This design was run with modified .lib files in place of the original ASAP7 PDK's. Gate delays, capacitances and power were changed (see the excerpt below), so these are not the results of the original ASAP7. The PDK's .lef, .gds and wire RC files are unchanged.

`config.mk`:
```
export PLATFORM = asap7
export DESIGN_NAME = pipeline_ctrl
export DESIGN_NICKNAME = d
export VERILOG_FILES = /design/src/rtl/cpu_types_pkg.sv /design/src/rtl/pipeline_ctrl_sat_counter.sv /design/src/rtl/pipeline_ctrl.sv
export SDC_FILE = /design/constraint.sdc
export NUM_CORES = 1
export LEC_CHECK = 0
export BUFFER_PORTS_ARGS = -buffer_cell BUFx2_ASAP7_75t_R
export CORE_UTILIZATION = 55
export CORNER = TC
export CTS_CLUSTER_DIAMETER = 50
export DETAILED_ROUTE_END_ITERATION = 10
export PLACE_DENSITY_LB_ADDON = 0.25
export SLEW_MARGIN = 20
export SYNTH_ARGS = -nofsm -noshare
export SYNTH_HDL_FRONTEND = slang
export SYNTH_HIERARCHICAL = 1
export SYNTH_MINIMUM_KEEP_SIZE = 0
export SYNTH_SLANG_ARGS = --single-unit
export TC_NLDM_LIB_FILES = /design/modified/asap7sc7p5t_AO_RVT_TT_nldm_211120.lib /design/modified/asap7sc7p5t_INVBUF_RVT_TT_nldm_220122.lib /design/modified/asap7sc7p5t_OA_RVT_TT_nldm_211120.lib /design/modified/asap7sc7p5t_SIMPLE_RVT_TT_nldm_211120.lib /design/modified/asap7sc7p5t_SEQ_RVT_TT_nldm_220123.lib
```
`constraint.sdc`:
```
# times in ps, capacitances in fF
create_clock -name CLK -period 825 [get_ports CLK]
set_input_delay 165 -clock CLK [delete_from_list [all_inputs] [get_ports CLK]]
set_output_delay 165 -clock CLK [all_outputs]
set_load 1 [all_outputs]
```
`src/rtl/cpu_types_pkg.sv`:
```
// Shared types for the pipeline sequencer: FSM states, the latch-control bundle,
// and the load-use hazard test.
package cpu_types_pkg;

    typedef enum logic [1:0] {
        RUN    = 2'd0,
        DWAIT  = 2'd1,
        HALTED = 2'd2
    } pipe_state_t;

    // en/flush bit order, MSB first: if_id, id_ex, ex_mem, mem_wb
    typedef struct packed {
        logic       pc_en;
        logic [3:0] en;
        logic [3:0] flush;
    } pipe_ctrl_t;

    localparam pipe_ctrl_t CTRL_RUN        = '{pc_en: 1'b1, en: 4'b1111, flush: 4'b0000};
    localparam pipe_ctrl_t CTRL_HALT       = '{pc_en: 1'b0, en: 4'b1111, flush: 4'b1111};
    localparam pipe_ctrl_t CTRL_MEM_WAIT   = '{pc_en: 1'b0, en: 4'b0001, flush: 4'b0001};
    localparam pipe_ctrl_t CTRL_REDIRECT   = '{pc_en: 1'b1, en: 4'b1111, flush: 4'b1110};
    localparam pipe_ctrl_t CTRL_LOAD_USE   = '{pc_en: 1'b0, en: 4'b0111, flush: 4'b0100};
    localparam pipe_ctrl_t CTRL_FETCH_MISS = '{pc_en: 1'b0, en: 4'b1111, flush: 4'b1000};

    // x0 is hardwired, so a load targeting it never creates a hazard.
    function automatic logic load_use(
        input logic       ex_memread,
        input logic [4:0] ex_rd,
        input logic [4:0] id_rs1,
        input logic [4:0] id_rs2,
        input logic       id_use_rs1,
        input logic       id_use_rs2
    );
        return ex_memread && (ex_rd != 5'd0) &&
               ((id_use_rs1 && (id_rs1 == ex_rd)) || (id_use_rs2 && (id_rs2 == ex_rd)));
    endfunction

endpackage

```
`src/rtl/pipeline_ctrl_sat_counter.sv`:
```
// Up-counter that sticks at all-ones instead of wrapping; synchronous clear wins over inc.
module sat_counter #(
    parameter int W = 8
) (
    input  logic         clk,
    input  logic         nRST,
    input  logic         inc,
    input  logic         clr,
    output logic [W-1:0] count
);

    // NOTE: registers are written with <= so every flop samples pre-edge values.
    always_ff @(posedge clk or negedge nRST) begin
        if (!nRST) begin
            count <= '0;
        end else if (clr) begin
            count <= '0;
        end else if (inc && (count != '1)) begin
            count <= count + 1'b1;
        end
    end

endmodule

```
`src/rtl/pipeline_ctrl.sv`:
```
// Five-stage pipeline sequencer: latch en/flush and PC enable from hazards, dcache waits,
// redirects and halt, plus stall/flush counters and a data-wait watchdog.
module pipeline_ctrl
    import cpu_types_pkg::*;
#(
    parameter int CNT_W         = 32,
    parameter int DWAIT_TIMEOUT = 1024
) (
    input  logic             CLK,
    input  logic             nRST,
    input  logic             ihit,
    input  logic             dhit,
    input  logic             mem_dren,
    input  logic             mem_dwen,
    input  logic             redirect,
    input  logic             ex_memread,
    input  logic [4:0]       ex_rd,
    input  logic [4:0]       id_rs1,
    input  logic [4:0]       id_rs2,
    input  logic             id_use_rs1,
    input  logic             id_use_rs2,
    input  logic             wb_halt,
    output logic             pc_en,
    output logic             ifid_en,
    output logic             idex_en,
    output logic             exmem_en,
    output logic             memwb_en,
    output logic             ifid_flush,
    output logic             idex_flush,
    output logic             exmem_flush,
    output logic             memwb_flush,
    output logic             halt,
    output logic             timeout_err,
    output logic [CNT_W-1:0] stall_cnt,
    output logic [CNT_W-1:0] flush_cnt
);

    localparam int                WAIT_W    = $clog2(DWAIT_TIMEOUT + 1);
    localparam logic [WAIT_W-1:0] WAIT_LAST = WAIT_W'(DWAIT_TIMEOUT - 1);

    pipe_state_t       state, next_state;
    pipe_ctrl_t        ctrl;
    logic              mem_busy, lu;
    logic              stall_inc, flush_inc, wait_inc, wait_clr;
    logic [WAIT_W-1:0] wait_cnt;

    assign mem_busy = (mem_dren | mem_dwen) & ~dhit;
    assign lu       = load_use(ex_memread, ex_rd, id_rs1, id_rs2, id_use_rs1, id_use_rs2);

    always_ff @(posedge CLK or negedge nRST) begin
        if (!nRST) begin
            state <= RUN;
        end else begin
            state <= next_state;
        end
    end

    // NOTE: every output of this block gets a default first, so no path can infer a latch.
    always_comb begin
        ctrl       = CTRL_RUN;
        next_state = state;
        stall_inc  = 1'b0;
        flush_inc  = 1'b0;
        if (state == HALTED) begin
            ctrl = CTRL_HALT;
        end else begin
            next_state = RUN;
            if (wb_halt) begin
                ctrl       = CTRL_HALT;
                next_state = HALTED;
            end else if (mem_busy) begin
                // Redirect is deliberately shadowed; it is seen again once ex_mem releases.
                ctrl       = CTRL_MEM_WAIT;
                stall_inc  = 1'b1;
                next_state = DWAIT;
            end else if (redirect) begin
                ctrl      = CTRL_REDIRECT;
                flush_inc = 1'b1;
            end else if (lu) begin
                ctrl      = CTRL_LOAD_USE;
                stall_inc = 1'b1;
            end else if (!ihit) begin
                ctrl      = CTRL_FETCH_MISS;
                stall_inc = 1'b1;
            end
        end
    end

    assign pc_en = ctrl.pc_en;
    assign {ifid_en, idex_en, exmem_en, memwb_en}             = ctrl.en;
    assign {ifid_flush, idex_flush, exmem_flush, memwb_flush} = ctrl.flush;
    assign halt  = (state == HALTED);

    assign wait_inc = (state == DWAIT) & ~dhit;
    assign wait_clr = (state != DWAIT) & (next_state == DWAIT);

    // Sticky: the core keeps stalling after a timeout until software resets it.
    always_ff @(posedge CLK or negedge nRST) begin
        if (!nRST) begin
            timeout_err <= 1'b0;
        end else if (wait_inc && (wait_cnt >= WAIT_LAST)) begin
            timeout_err <= 1'b1;
        end
    end

    sat_counter #(.W(CNT_W)) u_stall_cnt (
        .clk(CLK), .nRST(nRST), .inc(stall_inc), .clr(1'b0), .count(stall_cnt)
    );

    sat_counter #(.W(CNT_W)) u_flush_cnt (
        .clk(CLK), .nRST(nRST), .inc(flush_inc), .clr(1'b0), .count(flush_cnt)
    );

    sat_counter #(.W(WAIT_W)) u_wait_cnt (
        .clk(CLK), .nRST(nRST), .inc(wait_inc), .clr(wait_clr), .count(wait_cnt)
    );

endmodule

```
`asap7_excerpts/config.mk`:
```
# Some lines of asap7/config.mk
# A value set with ?= is a default, which the design's own settings replace.
export DONT_USE_CELLS          = *x1p*_ASAP7* *xp*_ASAP7*
export DONT_USE_CELLS          += SDF* ICG*
export PLACE_DENSITY ?= 0.60
export MIN_ROUTING_LAYER       ?= M2
export MIN_CLK_ROUTING_LAYER   ?= M4
export MAX_ROUTING_LAYER       ?= M7
```
`asap7_excerpts/tech.lef`:
```
# Some lines of asap7/lef/asap7_tech_1x_201209.lef
LAYER M2
  TYPE ROUTING ;
  DIRECTION HORIZONTAL ;
  WIDTH 0.018 ;
  PITCH 0.045 0.036 ;
END M2
LAYER M3
  TYPE ROUTING ;
  DIRECTION VERTICAL ;
  PITCH 0.036 ;
  WIDTH 0.018 ;
END M3
LAYER M4
  TYPE ROUTING ;
  DIRECTION HORIZONTAL ;
  PITCH 0.048 ;
  WIDTH 0.024 ;
END M4
LAYER M5
  TYPE ROUTING ;
  DIRECTION VERTICAL ;
  PITCH 0.048 ;
  WIDTH 0.024 ;
END M5
LAYER M6
  TYPE ROUTING ;
  DIRECTION HORIZONTAL ;
  PITCH 0.064 ;
  WIDTH 0.032 ;
END M6
LAYER M7
  TYPE ROUTING ;
  DIRECTION VERTICAL ;
  PITCH 0.064 ;
  WIDTH 0.032 ;
  TYPE ROUTING ;
  DIRECTION VERTICAL ;
END M7
# Some lines of asap7/lef/asap7sc7p5t_28_R_1x_220121a.lef
SITE asap7sc7p5t
  CLASS CORE ;
  SIZE 0.054 BY 0.270 ;
END asap7sc7p5t
```
`asap7_excerpts/setRC.tcl`:
```
# Some lines of asap7/setRC.tcl
# Resistance in kohm and capacitance in fF, per um of wire. Final timing uses extracted values instead.
set_layer_rc -layer M2 -resistance 4.62311E-02 -capacitance 1.84542E-01
set_layer_rc -layer M3 -resistance 3.63251E-02 -capacitance 1.53955E-01
set_layer_rc -layer M4 -resistance 2.03083E-02 -capacitance 1.89434E-01
set_layer_rc -layer M5 -resistance 1.93005E-02 -capacitance 1.71593E-01
set_layer_rc -layer M6 -resistance 1.18619E-02 -capacitance 1.76146E-01
set_layer_rc -layer M7 -resistance 1.25311E-02 -capacitance 1.47030E-01
set_wire_rc -signal -resistance 3.23151E-02 -capacitance 1.73323E-01
set_wire_rc -clock -resistance 5.13971E-02 -capacitance 1.44549E-01
```
`asap7_excerpts/modified/cells.lib`:
```
/* modified .lib: these are not the original PDK's values */
/* An excerpt, not the whole library; the values are the modified ones that the flow read. It holds,
   for a selection of cell families, the type with the most instances after synthesis of the first
   run. It also covers part of the worst setup path after synthesis of the first run. Some of that
   path's arcs have their delay table, with only the index points near the path's slews and loads.
   Where several tables fit an arc's edges, the slowest sets its delay; tables that set no delay on
   this path are left out. Further tables are examples, with their first few index points only. All
   files have the units and conditions of the first. Everything else is left out. */
/* /design/modified/asap7sc7p5t_AO_RVT_TT_nldm_211120.lib (modified) */
library (asap7sc7p5t_AO_RVT_TT_nldm_211120) {
  delay_model : table_lookup;
  capacitive_load_unit (1,ff);
  leakage_power_unit : "1pW";
  time_unit : "1ps";
  voltage_unit : "1V";
  input_threshold_pct_fall : 50;
  input_threshold_pct_rise : 50;
  nom_voltage : 0.7;
  output_threshold_pct_fall : 50;
  output_threshold_pct_rise : 50;
  slew_lower_threshold_pct_fall : 10;
  slew_lower_threshold_pct_rise : 10;
  slew_upper_threshold_pct_fall : 90;
  slew_upper_threshold_pct_rise : 90;
  lu_table_template (delay_template_7x7_x1) {
    variable_1 : input_net_transition;
    variable_2 : total_output_net_capacitance;
  }
  power_lut_template (power_template_7x7_x1) {
    variable_1 : input_transition_time;
    variable_2 : total_output_net_capacitance;
  }
  cell (AO21x1_ASAP7_75t_R) {
    area : 0.08748;
    leakage_power () {
      value : 279.066;
    }
    pin (Y) {
      direction : output;
      function : "(A1 * A2) + (B)";
      internal_power () {
        related_pin : "B";
        when : "(!A1 * !A2)";
        rise_power (power_template_7x7_x1) {
          index_1 ("5, 10");
          index_2 ("0.72, 1.44");
          values ( \
            "0.0899541, 0.0935621", \
            "0.0862517, 0.0896559" \
          );
        }
      }
    }
    pin (A1) {
      direction : input;
      capacitance : 0.422579;
    }
    pin (A2) {
      direction : input;
      capacitance : 0.433215;
    }
    pin (B) {
      direction : input;
      capacitance : 0.43376;
    }
  }
  cell (AO32x1_ASAP7_75t_R) {
    area : 0.11664;
    pin (Y) {
      direction : output;
      function : "(A1 * A2 * A3) + (B1 * B2)";
      timing () {
        related_pin : "B1";
        timing_sense : positive_unate;
        timing_type : combinational;
        when : "(A1 * A2 * !A3 * B2)";
        cell_fall (delay_template_7x7_x1) {
          index_1 ("5, 10, 20");
          index_2 ("1.44, 2.88, 5.76");
          values ( \
            "47.3268, 55.9082, 71.0313", \
            "49.6122, 58.0459, 73.0614", \
            "53.8508, 62.4354, 77.5608" \
          );
        }
      }
    }
    pin (A1) {
      direction : input;
      capacitance : 0.381823;
    }
    pin (A2) {
      direction : input;
      capacitance : 0.316823;
    }
    pin (A3) {
      direction : input;
      capacitance : 0.353649;
    }
    pin (B1) {
      direction : input;
      capacitance : 0.336719;
    }
    pin (B2) {
      direction : input;
      capacitance : 0.304861;
    }
  }
}
/* /design/modified/asap7sc7p5t_INVBUF_RVT_TT_nldm_220122.lib (modified) */
library (asap7sc7p5t_INVBUF_RVT_TT_nldm_211120) {
  lu_table_template (delay_template_7x7_x1) {
    variable_1 : input_net_transition;
    variable_2 : total_output_net_capacitance;
  }
  power_lut_template (power_template_7x7_x1) {
    variable_1 : input_transition_time;
    variable_2 : total_output_net_capacitance;
  }
  cell (BUFx2_ASAP7_75t_R) {
    area : 0.0729;
    leakage_power () {
      value : 266.031;
    }
    pin (Y) {
      direction : output;
      function : "A";
    }
    pin (A) {
      direction : input;
      capacitance : 0.475508;
    }
  }
  cell (BUFx6f_ASAP7_75t_R) {
    area : 0.1458;
    pin (Y) {
      direction : output;
      function : "A";
      timing () {
        related_pin : "A";
        timing_sense : positive_unate;
        timing_type : combinational;
        cell_rise (delay_template_7x7_x1) {
          index_1 ("10, 20, 40");
          index_2 ("2.88, 5.76");
          values ( \
            "22.8237, 26.1826", \
            "27.4184, 30.7638", \
            "34.3473, 37.7951" \
          );
        }
      }
    }
    pin (A) {
      direction : input;
      capacitance : 1.07055;
    }
  }
  cell (INVx1_ASAP7_75t_R) {
    area : 0.04374;
    leakage_power () {
      value : 81.8541;
    }
    pin (Y) {
      direction : output;
      function : "!A";
      timing () {
        related_pin : "A";
        timing_sense : negative_unate;
        timing_type : combinational;
        cell_rise (delay_template_7x7_x1) {
          index_1 ("5, 10, 20");
          index_2 ("2.88, 5.76, 11.52");
          values ( \
            "29.905, 51.7932, 95.4069", \
            "33.2408, 55.177, 98.7677", \
            "40.636, 62.3184, 105.68" \
          );
        }
      }
      internal_power () {
        related_pin : "A";
        rise_power (power_template_7x7_x1) {
          index_1 ("5, 10, 20");
          index_2 ("0.72, 1.44, 2.88");
          values ( \
            "0.091182, 0.0935678, 0.0951795", \
            "0.0871777, 0.0894285, 0.0901177", \
            "0.0857737, 0.0871965, 0.0900248" \
          );
        }
      }
    }
    pin (A) {
      direction : input;
      capacitance : 0.632327;
    }
  }
}
/* /design/modified/asap7sc7p5t_OA_RVT_TT_nldm_211120.lib (modified) */
library (asap7sc7p5t_OA_RVT_TT_nldm_211120) {
  lu_table_template (delay_template_7x7_x1) {
    variable_1 : input_net_transition;
    variable_2 : total_output_net_capacitance;
  }
  cell (OA21x2_ASAP7_75t_R) {
    area : 0.10206;
    leakage_power () {
      value : 248.951;
    }
    pin (Y) {
      direction : output;
      function : "(A1 * B) + (A2 * B)";
      timing () {
        related_pin : "A1";
        timing_sense : positive_unate;
        timing_type : combinational;
        cell_rise (delay_template_7x7_x1) {
          index_1 ("10, 20, 40");
          index_2 ("1.44, 2.88, 5.76");
          values ( \
            "25.0323, 29.1119, 36.1887", \
            "28.6966, 32.7143, 39.8035", \
            "34.877, 38.9815, 46.0517" \
          );
        }
      }
    }
    pin (A1) {
      direction : input;
      capacitance : 0.549137;
    }
    pin (A2) {
      direction : input;
      capacitance : 0.579042;
    }
    pin (B) {
      direction : input;
      capacitance : 0.566927;
    }
  }
}
/* /design/modified/asap7sc7p5t_SIMPLE_RVT_TT_nldm_211120.lib (modified) */
library (asap7sc7p5t_SIMPLE_RVT_TT_nldm_211120) {
  lu_table_template (delay_template_7x7_x1) {
    variable_1 : input_net_transition;
    variable_2 : total_output_net_capacitance;
  }
  cell (AND2x2_ASAP7_75t_R) {
    area : 0.08748;
    pin (Y) {
      direction : output;
      function : "(A * B)";
      timing () {
        related_pin : "B";
        timing_sense : positive_unate;
        timing_type : combinational;
        cell_rise (delay_template_7x7_x1) {
          index_1 ("5, 10");
          index_2 ("1.44, 2.88, 5.76");
          values ( \
            "33.1525, 39.3295, 50.0903", \
            "35.9818, 42.1471, 52.8696" \
          );
        }
      }
    }
    pin (A) {
      direction : input;
      capacitance : 0.439827;
    }
    pin (B) {
      direction : input;
      capacitance : 0.478953;
    }
  }
  cell (AND3x1_ASAP7_75t_R) {
    area : 0.08748;
    leakage_power () {
      value : 194.467;
    }
    pin (Y) {
      direction : output;
      function : "(A * B * C)";
    }
    pin (A) {
      direction : input;
      capacitance : 0.536677;
    }
    pin (B) {
      direction : input;
      capacitance : 0.503244;
    }
    pin (C) {
      direction : input;
      capacitance : 0.502584;
    }
  }
  cell (NAND2x1_ASAP7_75t_R) {
    area : 0.08748;
    leakage_power () {
      value : 148.714;
    }
    pin (Y) {
      direction : output;
      function : "(!A) + (!B)";
      timing () {
        related_pin : "A";
        timing_sense : negative_unate;
        timing_type : combinational;
        cell_rise (delay_template_7x7_x1) {
          index_1 ("5, 10");
          index_2 ("0.72, 1.44, 2.88");
          values ( \
            "13.3865, 17.2103, 24.6684", \
            "15.5993, 19.5487, 26.9819" \
          );
        }
      }
    }
    pin (A) {
      direction : input;
      capacitance : 1.109;
    }
    pin (B) {
      direction : input;
      capacitance : 1.10917;
    }
  }
  cell (NOR2x1_ASAP7_75t_R) {
    area : 0.08748;
    leakage_power () {
      value : 155.099;
    }
    pin (Y) {
      direction : output;
      function : "(!A * !B)";
      timing () {
        related_pin : "A";
        timing_sense : negative_unate;
        timing_type : combinational;
        cell_rise (delay_template_7x7_x1) {
          index_1 ("5, 10");
          index_2 ("0.72, 1.44, 2.88");
          values ( \
            "14.6239, 19.0447, 27.7537", \
            "16.9931, 21.4488, 30.2031" \
          );
        }
      }
    }
    pin (A) {
      direction : input;
      capacitance : 0.931265;
    }
    pin (B) {
      direction : input;
      capacitance : 0.945977;
    }
  }
  cell (OR3x1_ASAP7_75t_R) {
    area : 0.08748;
    leakage_power () {
      value : 218.318;
    }
    pin (Y) {
      direction : output;
      function : "(A) + (B) + (C)";
      timing () {
        related_pin : "A";
        timing_sense : positive_unate;
        timing_type : combinational;
        cell_rise (delay_template_7x7_x1) {
          index_1 ("5, 10, 20");
          index_2 ("0.72, 1.44, 2.88");
          values ( \
            "16.897, 20.7835, 28.1695", \
            "19.0251, 22.9043, 30.3019", \
            "22.6764, 26.565, 33.9707" \
          );
        }
      }
    }
    pin (A) {
      direction : input;
      capacitance : 0.455462;
    }
    pin (B) {
      direction : input;
      capacitance : 0.425858;
    }
    pin (C) {
      direction : input;
      capacitance : 0.426078;
    }
  }
  cell (TIEHIx1_ASAP7_75t_R) {
    area : 0.04374;
    leakage_power () {
      value : 1.16619;
    }
    pin (H) {
      direction : output;
      function : "1";
    }
  }
  cell (XNOR2x2_ASAP7_75t_R) {
    area : 0.16038;
    leakage_power () {
      value : 610.265;
    }
    pin (Y) {
      direction : output;
      function : "(A * B) + (!A * !B)";
      timing () {
        related_pin : "B";
        timing_sense : negative_unate;
        timing_type : combinational;
        when : "!A";
        cell_fall (delay_template_7x7_x1) {
          index_1 ("5, 10, 20");
          index_2 ("1.44, 2.88");
          values ( \
            "56.3137, 62.3433", \
            "58.7616, 64.7354", \
            "63.093, 69.1069" \
          );
        }
      }
    }
    pin (A) {
      direction : input;
      capacitance : 0.904569;
    }
    pin (B) {
      direction : input;
      capacitance : 0.874524;
    }
  }
}
/* /design/modified/asap7sc7p5t_SEQ_RVT_TT_nldm_220123.lib (modified) */
library (asap7sc7p5t_SEQ_RVT_TT_nldm_220123) {
  lu_table_template (delay_template_7x7) {
    variable_1 : input_net_transition;
    variable_2 : total_output_net_capacitance;
  }
  power_lut_template (passive_power_template_7x1) {
    variable_1 : input_transition_time;
  }
  cell (DFFASRHQNx1_ASAP7_75t_R) {
    area : 0.37908;
    leakage_power () {
      value : 750.243;
    }
    pin (QN) {
      direction : output;
      function : "IQN";
      timing () {
        related_pin : "CLK";
        timing_sense : non_unate;
        timing_type : rising_edge;
        cell_rise (delay_template_7x7) {
          index_1 ("5, 10, 20");
          index_2 ("0.72, 1.44");
          values ( \
            "88.2119, 97.1329", \
            "91.1784, 100.096", \
            "96.9497, 105.897" \
          );
        }
      }
    }
    pin (CLK) {
      direction : input;
      capacitance : 0.402722;
      internal_power () {
        when : "(!D * !RESETN * !SETN * !QN)";
        rise_power (passive_power_template_7x1) {
          index_1 ("5, 10, 20");
          values ( \
            "0.237642, 0.235056, 0.230713" \
          );
        }
      }
    }
    pin (D) {
      direction : input;
      capacitance : 0.488661;
    }
    pin (RESETN) {
      direction : input;
      capacitance : 0.643617;
    }
    pin (SETN) {
      direction : input;
      capacitance : 0.939122;
    }
    ff (IQN,IQNN) {
      clear : "!SETN";
      clocked_on : "CLK";
      next_state : "!D";
      preset : "!RESETN";
    }
  }
}
```
Results with the modified .lib:
# After elaboration in Yosys (flattened, before gate mapping)
# Cells that the tools add are included.
# totals
word_cells	55
out_inout_bits	75
in_bits	26
ff_bits	78
# op_classes
n_reduce_logical	11
bitwise_logic	5
addsub	3
mux	21
order_cmp	1
eq_ne	9
# ops
op	n
32-bit by 1-bit adder with 32-bit output, second input constant	2
32-bit inequality test, second input constant	2
9-bit two-way mux	6
11-bit two-way mux	2
11-bit by 1-bit adder with 11-bit output, second input constant	1
11-bit by 10-bit greater-or-equal comparator with 1-bit output, second input constant	1
1-bit two-way mux	11
11-bit inequality test, second input constant	1
5-bit equality test	2
1-bit logical AND	8
5-bit nonzero test	1
2-bit by 1-bit equality test with 1-bit output, second input constant	2
2-bit two-way mux	2
1-bit bitwise AND	3
2-bit equality test, second input constant	1
2-bit by 1-bit inequality test with 1-bit output, second input constant	1
2-bit nonzero test	1
1-bit logical OR	1
1-bit NOT	1
1-bit bitwise OR	1

# Longest topological paths before layout
# Gate-level depths: netlist of the first run.
# depth
word_depth	10
ltp_mapped	11
depth_no_buf	9

# By module
# Netlist of the first run, hierarchy kept.
# by_module_without_submodules
module	seq_area_each_um2	area_each_um2	instances	cells_each
sat_counter (u_flush_cnt ...)	12.131	30.691	2	223
sat_counter (u_wait_cnt)	4.170	9.419	1	66
pipeline_ctrl	1.137	7.042	1	62

# Worst setup path before layout of the first run
# Ideal clock, no wire load.
# synth_timing
path_type	input-to-reg
start	input id_rs1[4]
end	register u_stall_cnt.count[14]
setup_slack_ps	180.9
path_stages	11
t_required_ps	786.7
setup_time_ps	38.3
t_arrival_ps	605.8
n_path_buf	2
cell_sequence	XNOR2x2 -> AND4x1 -> AO32x1 -> AO21x1 -> AO21x1 -> BUFx3 -> INVx1 -> AO31x2 -> BUFx6f -> OA21x2 -> AND2x2
# synth_between
elab_chain_len	10
# synth_rtl
item	line_no	rtl
start, declared	pipeline_ctrl.sv:18	input logic [4:0] id_rs1,
5-bit equality test	cpu_types_pkg.sv:35	((id_use_rs1 && (id_rs1 == ex_rd)) || (id_use_rs2 && (id_rs2 == ex_rd)));
1-bit logical AND	cpu_types_pkg.sv:35	
1-bit logical OR	cpu_types_pkg.sv:35	
1-bit logical AND	cpu_types_pkg.sv:34	return ex_memread && (ex_rd != 5'd0) &&
1-bit two-way mux	pipeline_ctrl.sv:79	end else if (lu) begin
1-bit two-way mux	pipeline_ctrl.sv:76	end else if (redirect) begin
1-bit two-way mux	pipeline_ctrl.sv:71	end else if (mem_busy) begin
1-bit two-way mux	pipeline_ctrl.sv:68	if (wb_halt) begin
1-bit two-way mux	pipeline_ctrl.sv:64	if (state == HALTED) begin
named net stall_inc	pipeline_ctrl.sv:44	logic stall_inc, flush_inc, wait_inc, wait_clr;
1-bit logical AND	pipeline_ctrl_sat_counter.sv:18	end else if (inc && (count != '1)) begin
end signal, assigned	pipeline_ctrl_sat_counter.sv:19	count <= count + 1'b1;
end, declared	pipeline_ctrl_sat_counter.sv:9	output logic [W-1:0] count
# The timed path passes the listed nets, and every way through them passes these cells.
# A chain may end at the register's enable or synchronous reset.

# Final worst setup path of the first run
# layout_timing
start	input ex_rd[1]
end	register u_stall_cnt.count[5]
# layout_between
elab_chain_len	10
word_cells_on_any_way	14
classes_between	eq/ne: 2; mux: 5; reduce/logical: 7
# layout_rtl
item	line_no	rtl
start, declared	pipeline_ctrl.sv:17	input logic [4:0] ex_rd,
5-bit equality test	cpu_types_pkg.sv:35	
1-bit logical AND	cpu_types_pkg.sv:35	
1-bit logical OR	cpu_types_pkg.sv:35	
1-bit logical AND *	cpu_types_pkg.sv:34	
1-bit two-way mux *	pipeline_ctrl.sv:79	
1-bit two-way mux *	pipeline_ctrl.sv:76	
1-bit two-way mux *	pipeline_ctrl.sv:71	
1-bit two-way mux *	pipeline_ctrl.sv:68	
1-bit two-way mux *	pipeline_ctrl.sv:64	
1-bit logical AND *	pipeline_ctrl_sat_counter.sv:18	
# Mark *: on every way between the ends. The rest lies on a longest branch, timed or not.

# Cells and area after synthesis of the first run, for the excerpt's cell types
# synth_cell_usage
cell	n	area_um2
INVx1	99	4.330
DFFASRHQNx1	78	29.568
AO21x1	50	4.374
OR3x1	34	2.974
NOR2x1	30	2.624
OA21x2	25	2.552
BUFx2	14	1.021
AND3x1	12	1.050
XNOR2x2	11	1.764
BUFx6f	9	1.312
AND2x2	7	0.612
NAND2x1	7	0.612
TIEHIx1	4	0.175
AO32x1	3	0.350
other types (29)	191	24.524
all cells	574	77.843

# Cell delays on the worst setup path before layout of the first run
# Ideal clock, no wire load.
# synth_launch
path_type	input-to-reg
port_arrival_ps	165.0
# synth_arcs
cell	arc	edges	in_slew_ps	load_fF	cell_delay_ps
XNOR2x2	B->Y	rise->fall	0.0	0.50	49.9
AND4x1	D->Y	fall->fall	14.7	0.34	30.8
AO32x1	B1->Y	fall->fall	10.6	1.98	53.0
AO21x1	A1->Y	fall->fall	30.0	1.15	43.5
AO21x1	A1->Y	fall->fall	19.5	0.56	35.4
BUFx3	A->Y	fall->fall	13.9	3.86	32.3
INVx1	A->Y	fall->rise	18.7	2.90	39.8
AO31x2	B->Y	rise->rise	55.8	3.42	65.2
BUFx6f	A->Y	rise->rise	34.2	4.73	34.5
OA21x2	A1->Y	rise->rise	16.8	0.48	24.8
AND2x2	B->Y	rise->rise	9.1	0.49	31.4
# synth_capture
t_arrival_ps	605.8
t_required_ps	786.7
setup_slack_ps	180.9

Results with the modified .lib:
==> results of run 1 <==
sequential cells by signal, indices dropped and copies added, names as in the netlist:
register,flops
state,2
u_wait_cnt/count,11
timeout_err,1
u_flush_cnt/count,32
u_stall_cnt/count,32
worst max-delay path, delay by kind of cell:
family / cells / cell delay (ps)
AOI/OAI and AO/OA: 4 / 267
and+or+nand+nor: 3 / 120
buffers and inverters: 2 / 75
xor gates and xnor gates: 1 / 63
Yosys cell counts (all sizes together), types with 7 or more instances:
| library cell | instances | area [sq um] |
|---|---|---|
| AND2 | 9 | 0.9331 |
| AND3 | 16 | 1.662 |
| AND4 | 12 | 1.254 |
| AO21 | 50 | 4.374 |
| AOI21 | 13 | 1.516 |
| AOI211 | 8 | 1.400 |
| AOI221 | 18 | 3.674 |
| BUF | 36 | 3.470 |
| DFFASRHQN | 78 | 29.57 |
| INV | 102 | 4.505 |
| NAND2 | 7 | 0.6124 |
| NOR2 | 32 | 2.916 |
| OA21 | 25 | 2.552 |
| OA211 | 11 | 1.283 |
| OR2 | 22 | 1.925 |
| OR3 | 34 | 2.974 |
| OR4 | 34 | 3.499 |
| OR5 | 18 | 2.143 |
| XNOR2 | 15 | 2.464 |
layout make-up:
cell class | instances | share of cell area [%]
clock inverter | 3 | 0.2910
sequential | 78 | 32.78
tie | 87 | 4.219
multi-input combinational | 353 | 44.44
timing repair buffer | 101 | 8.212
tap | 86 | 2.780
inverter | 102 | 4.995
clock buffer | 13 | 2.279
per-layer routing:
| layer | wire length, um | part of all wire (%) | global-route usage (%) |
|---|---|---|---|
| M4 | 149 | 9.3 | 3.098 |
| M2 | 579 | 36 | 21.88 |
| M5 | 50 | 3.1 | 3.360 |
| M7 | 0 | 0 | 0 |
| M6 | 0 | 0 | 0 |
| M3 | 830 | 52 | 21.58 |
per-stage QoR:
step / setup WS, ps / instance area (sq um) / utilization (%) / hold WS (ps) / power, uW
final: 187.0 / 90.19 / 65.69 / 49.16 / 147.8
after global routing: 174.0 / 90.19 / 65.69 / 41.19 / 153.2
after CTS: 193.1 / 90.19 / 65.69 / 48.03 / 147.4
after detailed placement: 81.23 / 87.87 / 64.00 / 114.5 / 80.08
after global placement: 101.1 / 87.87 / 64.00 / 111.1 / 79.73
after floorplan: 180.9 / 81.43 / - / 106.9 / 75.40
where the power goes:
part,total (uW),switching [uW],leakage [uW],internal (uW)
combinational,17.7,11.0,0.103,6.67
sequential,60.9,2.33,0.0295,58.5
clock,69.1,39.4,0.00604,29.7
cells by family (layout without fill, tap and decap cells):
logic type / after synthesis / count (layout) / share of synthesized area (%)
AND/OR/NAND/NOR: 194 / 194 / 25.25
other: 5 / 87 / 0.2810
AO/OA/AOI/OAI: 144 / 144 / 23.08
XOR/XNOR: 15 / 15 / 3.165
flip-flops: 78 / 78 / 37.98
buffers and inverters: 138 / 219 / 10.25
final timing paths:
path,startpoint,endpoint,slack (ps),cells after the start
min,nRST,u_stall_cnt/count[4],49,1
min in group CLK,u_stall_cnt/count[21],u_stall_cnt/count[21],114,1
min reg2reg,u_stall_cnt/count[21],u_stall_cnt/count[21],114,1
max reg2reg,state[1],u_flush_cnt/count[5],197,8
max in group asynchronous,nRST,u_flush_cnt/count[6],610,2
max,ex_rd[1],u_stall_cnt/count[5],187,10
==> flow_results.org, run 1 <==
** Global routing
- Vias in the first global route :: 5573
- For this run, the total global-route usage over all layers was measured as 10.22%.
- The first global-routing pass estimated 2618 um of wire.
- Summed over all layers, the global routing overflow is 0.
- Entering global routing, the biggest net connects 57 pins.

** Worst setup path
- The slowest stage of the critical path is the AO31x2_ASAP7_75t_R cell.
- At the worst endpoint, the required time is 886 ps.
- Traced cell by cell, the critical path runs through BUFx2 -> XNOR2x2 -> AND4x1 -> AO32x1 -> AO21x1 -> AO21x1 -> INVx1 -> AO31x2 -> OR3x1 -> AND3x1.
- The largest single stage delay on the critical path is 101 ps.
- The cell that appears most often on the critical path is AO21x1_ASAP7_75t_R.
- Data arrives at the worst endpoint at 700 ps.
- Crit end category :: flip-flop
- The critical path in this run is classified as input pin to flip-flop.
- Startpoint Class :: input pin
- Maximum fanout count along the critical path :: 23

** Clocking
- CTS tree :: built
- Clock-pin slew was measured on the worst setup and hold paths at 36 ps.
- No sink is reached through more buffers than the 2 on the longest clock path.
- The clock drives 78 sinks.
- Number of H-tree branching levels :: 3
- In this run, CTS created clock tree buffers numbering 9.
- For the worst-skew pair, the clock arrives at the later sink with an insertion delay of 93 ps.
- Once the clock tree was built, the resizer swapped 0 gates to a different size.
- Clock tree synthesis selected as its root buffer the cell BUFx4_ASAP7_75t_R.
- Hold-fix buffer count after cts :: 0
- The number of setup buffers added after CTS is 0.

** Floorplan
- The die is 13.90 um wide.
- Std-Cell Core Area :: 137.3 sq um
- I/O pin count :: 101
- Std cell rows :: 43
- Initial cell density of the core :: 56.70%
- Die area :: 193.1 sq um
- From bottom edge to top edge, the die measures 13.90 um.

** Pwr
- Leakage component of the power :: 0.1389 uW
- Maximum ir drop on the vdd rail :: 0.7673 mV
- Total power per unit cell area :: 1638 nW/um^2

** Timing
- The smallest clock period supported by the final layout is computed as 638.0 ps.
- Dividing the final minimum period by the clock period gives 77.34%.
- Worst rel slew slack :: 31.76%
- Endpoints failing setup :: 0
- For the pin with the worst max-slew slack, the measured transition is 218.4 ps.
- Between clock sinks in the finished design, the worst skew comes to 6.716 ps.
- Setup Total Neg Slack :: 0 ps
- The final hold violation count came to 0.
- Setup repair after global routing left no endpoint under its margin.
- The count of pins over their slew limit came to 0.
- Static timing analysis puts the maximum clock frequency at 1567 MHz.

** Placement
- Instance count after placement with tap cells included :: 807
- HPWL Detailed :: 1202 um
- At the end of routability-driven placement, the weighted congestion stood at 0.5448.
- Port buffering added 99 buffers.

** Finish
- NumNets Final :: 758
- In the final layout, the share of cells above drive strength 1 is 30.26%.
- Final cell count without fillers :: 823
- The area growth from synthesis to layout is 15.86%.
- The layout has 743 filler cells.
- The sequential cells in the finished layout cover a total of 29.57 sq um.
- Commonest non-fill, non-tap cells in the layout :: INVx1_ASAP7_75t_R (99), BUFx2_ASAP7_75t_R (98), TIEHIx1_ASAP7_75t_R (79)
- 0 antenna diodes ended up in the layout.
- Footprint of the multi-input gates :: 40.08 sq um
- Leaving out fill and tap cells, the most frequent cell in the layout is INVx1_ASAP7_75t_R.

** Yosys
- Dominant register cell in the synthesized netlist :: DFFASRHQNx1_ASAP7_75t_R
- Share of async-settable or async-resettable flops after synthesis :: 100.0%
- The synthesized design contains 78 register bits.
- Of the synthesized area, sequential elements account for 37.98%.
- Synth cell types :: 43
- Synth Instances :: 574
- Number of synthesis warnings :: 35
- Each instance of the synthesized netlist takes up on average 0.1356 sq um.
- The synthesized netlist occupies a cell area of 77.84 sq um.

** Route
- After detailed routing, the number of remaining DRC violations is 0.
- In this run, the number of DRC markers left after iteration 0 of detailed routing was 153.
- Detailed routing inserted a total of 5954 vias.
- Via count normalized by instance count :: 7.235
- Routed Wire Length :: 1609 um
- After detailed routing, the average wire length per cell comes to 1.955 um.
- Once detail routing completed, the nets flagged for antenna violations numbered 0.
- The first detailed-routing pass ran for 4 iterations.

** Flow run
- The tool flagged a number of max-cap violations equal to 0.

** Status
- Outcome :: complete, no violations

** Min path
- Hold Path Class :: input pin to async pin
Power figures use the tool's default switching activity.
==> inputs of run 2 (changes only) <==
--- a/config.mk
+++ b/config.mk
@@ -5,8 +5,9 @@
 export SDC_FILE = /design/constraint.sdc
 export NUM_CORES = 1
 export LEC_CHECK = 0
+export ABC_AREA = 1
 export BUFFER_PORTS_ARGS = -buffer_cell BUFx2_ASAP7_75t_R
-export CORE_UTILIZATION = 55
+export CORE_UTILIZATION = 54
 export CORNER = TC
 export CTS_CLUSTER_DIAMETER = 50
 export DETAILED_ROUTE_END_ITERATION = 10
==> constraint.sdc (replaced) <==
# times in ps, capacitances in fF
create_clock -name CLK -period 541 [get_ports CLK]
set_input_delay 108.2 -clock CLK [delete_from_list [all_inputs] [get_ports CLK]]
set_output_delay 108.2 -clock CLK [all_outputs]
set_load 1 [all_outputs]
Results with the modified .lib:
==> flow_results.org, run 2 <==
** Status
- Outcome :: complete, but fails checks
- The checks that failed: negative setup slack.

** Yosys
- Top cells by area, synth :: DFFASRHQNx1_ASAP7_75t_R (29%), OAI21x1_ASAP7_75t_R (14%), NAND3x1_ASAP7_75t_R (12%)
- Dominant register cell in the synthesized netlist :: DFFASRHQNx1_ASAP7_75t_R
- Share of the yosys chip area belonging to registers :: 28.93% (-9.1 points)
- The number of synthesized register bits came to 78 (unchanged).
- Biggest area consumer among synthesized cells :: DFFASRHQNx1_ASAP7_75t_R
- The fraction of registers with async set/reset was 100.0% (unchanged).
- The instance count of the mapped netlist was 816 (+42%).
- The most common cell in the synthesized netlist is NAND2x1_ASAP7_75t_R.
- Most common library cells after synthesis :: NAND2x1_ASAP7_75t_R (132), NOR2x1_ASAP7_75t_R (121), OAI21x1_ASAP7_75t_R (121), INVx1_ASAP7_75t_R (109), DFFASRHQNx1_ASAP7_75t_R (78)
- Synth cell types :: 33 (-23%)
- The top-area cell type share of the netlist area is 28.93% (-9.1 points).
- Mean cell area of the mapped netlist :: 0.1253 sq um (-7.6%)
- The count of warnings emitted by yosys is 35 (unchanged).
- The total standard cell area after synthesis is 102.2 sq um (+31%).

** Clocking
- Number of H-tree branching levels :: 3 (unchanged)
- TritonCTS built the clock tree.
- The root buffer cell chosen for the clock tree is BUFx4_ASAP7_75t_R.
- The number of buffers on the longest clock path came to 2 (unchanged).
- The later-pin clock latency in the skew report is 92 ps (about the same).
- The clock transition at the registers of the reported paths was 34 ps (-2 ps).
- The CTS sink count came to 78 (unchanged).
- The total clock buffers created by CTS was 9 (unchanged).

** Worst setup path
- The maximum net fanout on the critical path came to 3 (-87%).
- CP max stage cell :: DFFASRHQNx1_ASAP7_75t_R
- By startpoint and endpoint, the worst setup path is classified as flip-flop to primary output.
- Crit Reg-Reg Endpoint :: u_wait_cnt/count[2]
- The startpoint identified for the worst register-to-register timing path is state[0].
- The data arrival at the endpoint of the critical path is 483 ps (-217 ps).
- The critical path starts at state[0].
- The cell that appears most often on the critical path is NOR2x2_ASAP7_75t_R.
- Worst path depth :: 9 (-1)
- Destination of the critical timing path :: ifid_flush
- Critical path, cell by cell :: INVx4 -> NOR2x2 -> NOR2x2 -> INVx6 -> AO21x1 -> BUFx6f -> INVx8 -> OAI21x1 -> BUFx3
- STA classifies the critical path endpoint as a primary output.
- The logic depth of the worst register-to-register path is 14 (+6).
- Register-to-register setup slack :: -16 ps (-213 ps)
- The data required time of the worst path came to 433 ps (-454 ps).
- Biggest cell delay along the critical path :: 125 ps (+23 ps)
- Startpoint Class :: flip-flop
- Number of buffers and inverters on the critical path :: 5 (+3)
- Top Family by Delay on Critical Path :: buffers and inverters

** Global routing
- Largest net degree at the start of global routing :: 50 (-12%)
- The global-route usage over all layers came to 10.58% (+0.36 points).
- The routing usage on M4 was 2.443% (-0.66 points).
- The M3 track utilization from global routing is 21.36% (-0.22 points).
- The overflow left after global routing is 0 (unchanged).
- Routing layer with the top usage in global route :: M2
- Wire length of the first global-routing pass :: 3417 um (+31%)
- The M2 usage in global routing is 25.21% (+3.3 points).
- The number of global-route vias before repair was 7128 (+28%).

** Timing
- Top achievable clock speed :: 1691 MHz
- The largest clock skew in the final design came to 6.916 ps (+0.2000 ps).
- Worst slew pin tran :: 178.6 ps (-39.77 ps)
- The hold slack was 10.61 ps (-38.55 ps).
- Setup Total Neg Slack :: -435.7 ps (-435.7 ps)
- The worst slew slack as a fraction of its limit is 44.19% (+12 points).
- Final-report hold violation count :: 0 (unchanged)
- Tmin final :: 591.2 ps
- The worst path uses 109.3% of the clock period.
- The count of pins over their slew limit is 0 (unchanged).
- RSZ-0062 raised after global routing :: yes
- Fin worst setup slack :: -50.23 ps (-237.2 ps)
- The setup violation total in the final timing report was 23 (+23).

** Floorplan
- Chip Width :: 15.76 um (+13%)
- Initial cell density of the core :: 55.20% (-1.5 points)
- The number of rows created at floorplan came to 50 (+16%).
- The chip height is 15.76 um (+13%).
- The area inside the core boundary came to 185.2 sq um (+35%).
- The total die area was 248.3 sq um (+29%).
- I/O pin count :: 101 (unchanged)

** Placement
- HPWL Detailed :: 1630 um (+36%)
- The number of buffers added on ports is 99 (unchanged).
- The routability-driven placement congestion ratio came to 0.5684 (+4.3%).
- Worst setup slack after placement :: 11.09 ps (-70.14 ps)

** Route
- Via count normalized by instance count :: 6.539 (-9.6%)
- Number of vias in the routed layout :: 7552 (+27%)
- The antenna violation net count after detailed routing is 0 (unchanged).
- Routed Wire Length :: 2142 um (+33%)
- The number of DRC violations after detailed routing is 0 (unchanged).
- The detail-routed net length per standard cell came to 1.855 um (-5.1%).
- The number of DRC markers in iteration 0 is 183 (+20%).
- The total iterations of the first detailed-routing run is 4 (unchanged).

** Finish
- Largest registers :: u_flush_cnt/count (32), u_stall_cnt/count (32), u_wait_cnt/count (11)
- In the layout the commonest cells are NAND2x1_ASAP7_75t_R (132), NOR2x1_ASAP7_75t_R (121), OAI21x1_ASAP7_75t_R (121).
- Commonest non-fill, non-tap cell in the layout :: NAND2x1_ASAP7_75t_R
- NumNets Final :: 1076 (+42%)
- Antenna diode count :: 0 (unchanged)
- Footprint of the multi-input gates :: 63.63 sq um (+59%)
- Fill count :: 1040 (+40%)
- The ratio of cells with drive above 1 in the final layout came to 27.87% (-2.4 points).
- Utilization after layout :: 66.82% (+1.1 points)
- Register Area :: 29.57 sq um (unchanged)
- Synthesis-to-layout area growth :: 21.04%

** Pwr
- Maximum ir drop on the vdd rail :: 1.169 mV (+52%)
- Overall power :: 260.4 uW (+76%)
- Total power per unit cell area :: 2105 nW/um^2 (+28%)
- The static leakage came to 0.1952 uW (+41%).

** Min path
- Hold Path Class :: input pin to async pin

** Flow run
- Total of max-cap violations :: 0 (unchanged)
run 2: logic make-up after synthesis:
| kind of cell | after synthesis | synth area share [%] |
|---|---|---|
| AND/OR/NAND/NOR | 391 | 40.75 |
| other | 5 | 0.2139 |
| flip-flops | 78 | 28.93 |
| XOR/XNOR | 11 | 1.726 |
| AO/OA/AOI/OAI | 175 | 19.77 |
| buffers and inverters | 156 | 8.615 |
run 2: worst min path at each step:
stage / end / slack (ps)
3_3_place_gp: timeout_err / 92
5_1_grt: u_flush_cnt/count[14] / 5
2_1_floorplan: state[0] / 72
6_report: u_flush_cnt/count[14] / 11
4_1_cts: u_flush_cnt/count[14] / 9
3_5_place_dp: timeout_err / 93
run 2: final cells by class:
cell class | instances | share of cell area [%]
multi-input cells | 577 | 51.43
inverters | 118 | 4.537
tie cells | 81 | 2.864
repair buffers | 185 | 13.41
well taps | 100 | 2.357
flip-flops and latches | 78 | 23.90
clock inverters | 2 | 0.1061
clock buffers | 14 | 1.402
run 2: repair_timing:
| action | in CTS | in global routing |
|---|---|---|
| setup buffers | 10 | 15 |
| gates cloned | 0 | 5 |
| pin swaps | 2 | 14 |
| endpoints found under the setup margin | 8 | 70 |
| hold buffers | 0 | 0 |
| gates resized for setup | 14 | 32 |
run 2: metal layers:
metal,routed length (um),up-vias,part of all wire [%]
M7,0,-,0
M6,0,0,0
M5,51,0,2.4
M4,196,57,9.2
M3,1049,394,49
M2,845,4137,39
M1,-,2964,-
run 2: through the flow:
| step | area [sq um] | std cells |
|---|---|---|
| after floorplan | 105.8 | 892 |
| after global placement | 117.8 | 1112 |
| after detailed placement | 117.8 | 1112 |
| after CTS | 121.0 | 1138 |
| after global routing | 123.7 | 1155 |
| final | 123.7 | 1155 |
run 2: power by group:
group | switching, uW | internal, uW | total [uW]
Combinational | 42.3 | 20.3 | 62.8
Clock | 57.3 | 35.2 | 92.5
Sequential | 8.63 | 96.4 | 105
Total | 108 | 152 | 260
==> inputs of run 3 (changes only) <==
--- a/config.mk
+++ b/config.mk
@@ -7,7 +7,7 @@
 export LEC_CHECK = 0
 export ABC_AREA = 1
 export BUFFER_PORTS_ARGS = -buffer_cell BUFx2_ASAP7_75t_R
-export CORE_UTILIZATION = 54
+export CORE_UTILIZATION = 55
 export CORNER = TC
 export CTS_CLUSTER_DIAMETER = 50
 export DETAILED_ROUTE_END_ITERATION = 10
==> constraint.sdc (replaced) <==
# times in ps, capacitances in fF
create_clock -name CLK -period 665 [get_ports CLK]
set_input_delay 133 -clock CLK [delete_from_list [all_inputs] [get_ports CLK]]
set_output_delay 133 -clock CLK [all_outputs]
set_load 1 [all_outputs]
Results with the modified .lib:
==> flow_results.org, run 3 (same netlist as run 2, synthesis figures left out) <==
** Route
- The detail-routed net length per standard cell is 1.843 um (-0.61%).
- Residual antenna-violating net count after detailed routing :: 0 (unchanged)
- The ratio of routed vias to standard cells was 6.678 (+2.1%).
- The number of DRC markers in iteration 0 is 150 (-18%).
- Number of vias in the routed layout :: 7246 (-4.1%)
- The final wirelength was 2000 um (-6.6%).
- The number of DRC violations after detailed routing came to 0 (unchanged).
- Total iterations of the first detailed-routing run :: 3 (-1)

** Clocking
- Clock insertion delay at the later pin of the skew report :: 92 ps (about the same)
- Worst-path clk slew :: 36 ps (+2 ps)
- Clock Tree Root :: BUFx4_ASAP7_75t_R
- Number of buffers inserted during clock tree synthesis :: 9 (unchanged)
- TritonCTS built the clock tree.
- Longest Clk Path Bufs :: 2 (unchanged)
- The CTS sink count was 78 (unchanged).
- The level count of the clock H-tree is 3 (unchanged).

** Floorplan
- Die area :: 244.4 sq um (-1.6%)
- Initial cell density of the core :: 55.86% (+0.66 points)
- Std cell rows :: 50 (unchanged)
- The overall die width came to 15.63 um (-0.80%).
- Height of the chip :: 15.63 um (-0.80%)
- The area inside the core boundary was 183.0 sq um (-1.2%).
- I/O pin count :: 101 (unchanged)

** Worst setup path
- FF-to-FF Start :: u_flush_cnt/count[0]
- The setup slack on the worst flop-to-flop path is 27 ps (+44 ps).
- Most Frequent Cell on Critical Path :: NOR2x2_ASAP7_75t_R
- The data required time of the worst path came to 532 ps (+99 ps).
- STA classifies the critical path endpoint as a primary output.
- The critical path goes through INVx4 -> NOR2x2 -> NOR2x2 -> INVx6 -> AO21x1 -> BUFx3 -> INVx8 -> OAI21x1 -> BUFx2.
- Biggest cell delay along the critical path :: 126 ps (+2 ps)
- On the critical path, the stage with the largest delay is an instance of DFFASRHQNx1_ASAP7_75t_R.
- Critical path arrival :: 506 ps (+23 ps)
- The endpoint identified for the worst register-to-register timing path is u_flush_cnt/count[22].
- The maximum net fanout on the critical path came to 4 (+1).
- R2R depth :: 8 (-6)
- Kind of critical path :: flip-flop to primary output
- STA classifies the critical path startpoint as a flip-flop.

** Timing
- Based on the critical path, the design can be clocked at up to 1564 MHz.
- Final period utilization :: 96.16%
- The final hold violation count was 0 (unchanged).
- The clock period could shrink to 639.4 ps.
- Worst rel slew slack :: 31.51% (-13 points)
- Hold slack final :: 43.46 ps (+32.86 ps)
- Setup Total Neg Slack :: 0 ps (+435.7 ps)
- Setup repair after global routing left no endpoint under its margin.
- Endpoints failing setup :: 0 (-100%)
- The transition at the pin with the smallest max-transition slack is 219.2 ps (+40.57 ps).
- The largest clock skew in the final design is 7.079 ps (+0.1629 ps).
- Number of slew-limit violations in the final report :: 0 (unchanged)
- Fin worst setup slack :: 25.56 ps (+75.79 ps)

** Flow run
- The max-capacitance violation count came to 0 (unchanged).

** Finish
- Share of layout cells above drive strength 1 :: 22.44% (-5.4 points)
- Utilization after layout :: 63.20% (-3.6 points)
- The area occupied by registers was 29.57 sq um (unchanged).
- The net total in the final layout is 1006 (-6.5%).
- Antenna diode count :: 0 (unchanged)
- Synthesis-to-layout area growth :: 13.14%
- Commonest non-fill, non-tap cells in the layout :: NAND2x1_ASAP7_75t_R (132), NOR2x1_ASAP7_75t_R (121), OAI21x1_ASAP7_75t_R (121)
- Footprint of the multi-input gates :: 63.63 sq um (unchanged)
- The filler cell count is 1067 (+2.6%).
- Commonest non-fill, non-tap cell in the layout :: NAND2x1_ASAP7_75t_R
- The largest registers in the layout are u_flush_cnt/count (32), u_stall_cnt/count (32), u_wait_cnt/count (11).
- Area of all placed cells without fillers :: 115.6 sq um (-6.5%)

** Pwr
- Total power per unit cell area :: 1778 nW/um^2 (-16%)
- Maximum ir drop on the vdd rail :: 0.7210 mV (-38%)
- Switching power summed over all nets :: 88.57 uW (-18%)
- Net Sw Frac :: 43.06% (+1.5 points)
- The combinational share of power was 23.9% (-0.2 points).
- Leakage component of the power :: 0.1577 uW (-19%)
- Power share of the sequential group :: 41.7% (+1.3 points)
- Internal Power :: 117.0 uW (-23%)
- Part of the power in the clock network :: 34.4% (-1.1 points)

** Placement
- Worst setup slack after placement :: 15.48 ps (+4.386 ps)
- Instance area at placement :: 113.9 sq um (-3.3%)
- The half-perimeter wire length after placement came to 1556 um (-4.5%).
- The routability-driven placement congestion ratio came to 0.5794 (+1.9%).
- Count of buffers inserted at the top-level ports :: 99 (unchanged)

** Global routing
- The pin count of the biggest net entering global routing was 54 (+8.0%).
- All-Layer GR Usage :: 10.19% (-0.39 points)
- Vias in the first global route :: 6738 (-5.5%)
- Wire length of the first global-routing pass :: 3262 um (-4.5%)
- The overflow left after global routing came to 0 (unchanged).

** Status
- The flow ran to the end, and the final reports show no timing, DRC or antenna violations.

** Min path
- Hold Path Class :: input pin to async pin
==> run 3: changes by cell type in the layout (fill, tap and decap cells not counted), sizes merged <==
cell	previous run	this run
BUF	199	126
INV	120	123
==> run 3: power groups by stage <==
stage,Clock [uW],Combinational (uW),Sequential (uW)
6_report,70.7,49.2,85.8
5_1_grt,77.0,52.0,86.2
4_1_cts,71.6,48.4,85.8
3_5_place_dp,0,48.3,88.5
3_3_place_gp,0,47.9,88.5
2_1_floorplan,0,42.3,87.4
==> run 3: what timing repair did <==
| item | 4_1_cts | 5_1_grt |
|---|---|---|
| gates resized for setup | 0 | 3 |
| endpoints found under the setup margin | 0 | 24 |
| hold buffers | 0 | 0 |
| setup buffers | 0 | 1 |
==> run 3: layout make-up <==
| type | instances | area share, % |
|---|---|---|
| flip-flops and latches | 78 | 25.57 |
| tie cells | 81 | 3.064 |
| clock inverters | 5 | 0.3026 |
| inverters | 118 | 4.829 |
| multi-input cells | 577 | 55.02 |
| clock buffers | 11 | 1.135 |
| repair buffers | 115 | 7.564 |
| well taps | 100 | 2.521 |
==> run 3: routing by layer <==
layer / global-route usage, % / share of wire [%] / routed length (um) / vias up
M4: 2.447 / 9.2 / 184 / 55
M2: 24.79 / 40 / 798 / 3974
M6: 0 / 0 / 0 / 0
M5: 2.511 / 2.4 / 47 / 0
M1: - / - / - / 2824
M3: 20.04 / 49 / 970 / 393
M7: 0 / 0 / 0 / -
==> run 3: critical path: cells and delay by family, from the launching register on <==
| family | cells | cell delay (ps) |
|---|---|---|
| and+or+nand+nor | 2 | 68 |
| buffers and inverters | 5 | 159 |
| DFF | 1 | 126 |
| AOI/OAI and AO/OA | 2 | 60 |
==> run 3: worst max path at each step <==
stage | start | to | cells past startpoint
2_1_floorplan | state[0] | u_stall_cnt/count[18] | 12
3_3_place_gp | u_flush_cnt/count[0] | u_flush_cnt/count[21] | 8
3_5_place_dp | u_flush_cnt/count[0] | u_flush_cnt/count[22] | 8
4_1_cts | u_flush_cnt/count[0] | u_flush_cnt/count[22] | 8
5_1_grt | u_stall_cnt/count[0] | u_stall_cnt/count[7] | 8
6_report | state[0] | idex_flush | 9
==> run 3: per-stage QoR <==
stage,cells,total power (uW)
2_1_floorplan,892,129.7
3_3_place_gp,1068,136.4
3_5_place_dp,1068,136.8
4_1_cts,1084,205.8
5_1_grt,1085,215.1
6_report,1085,205.7
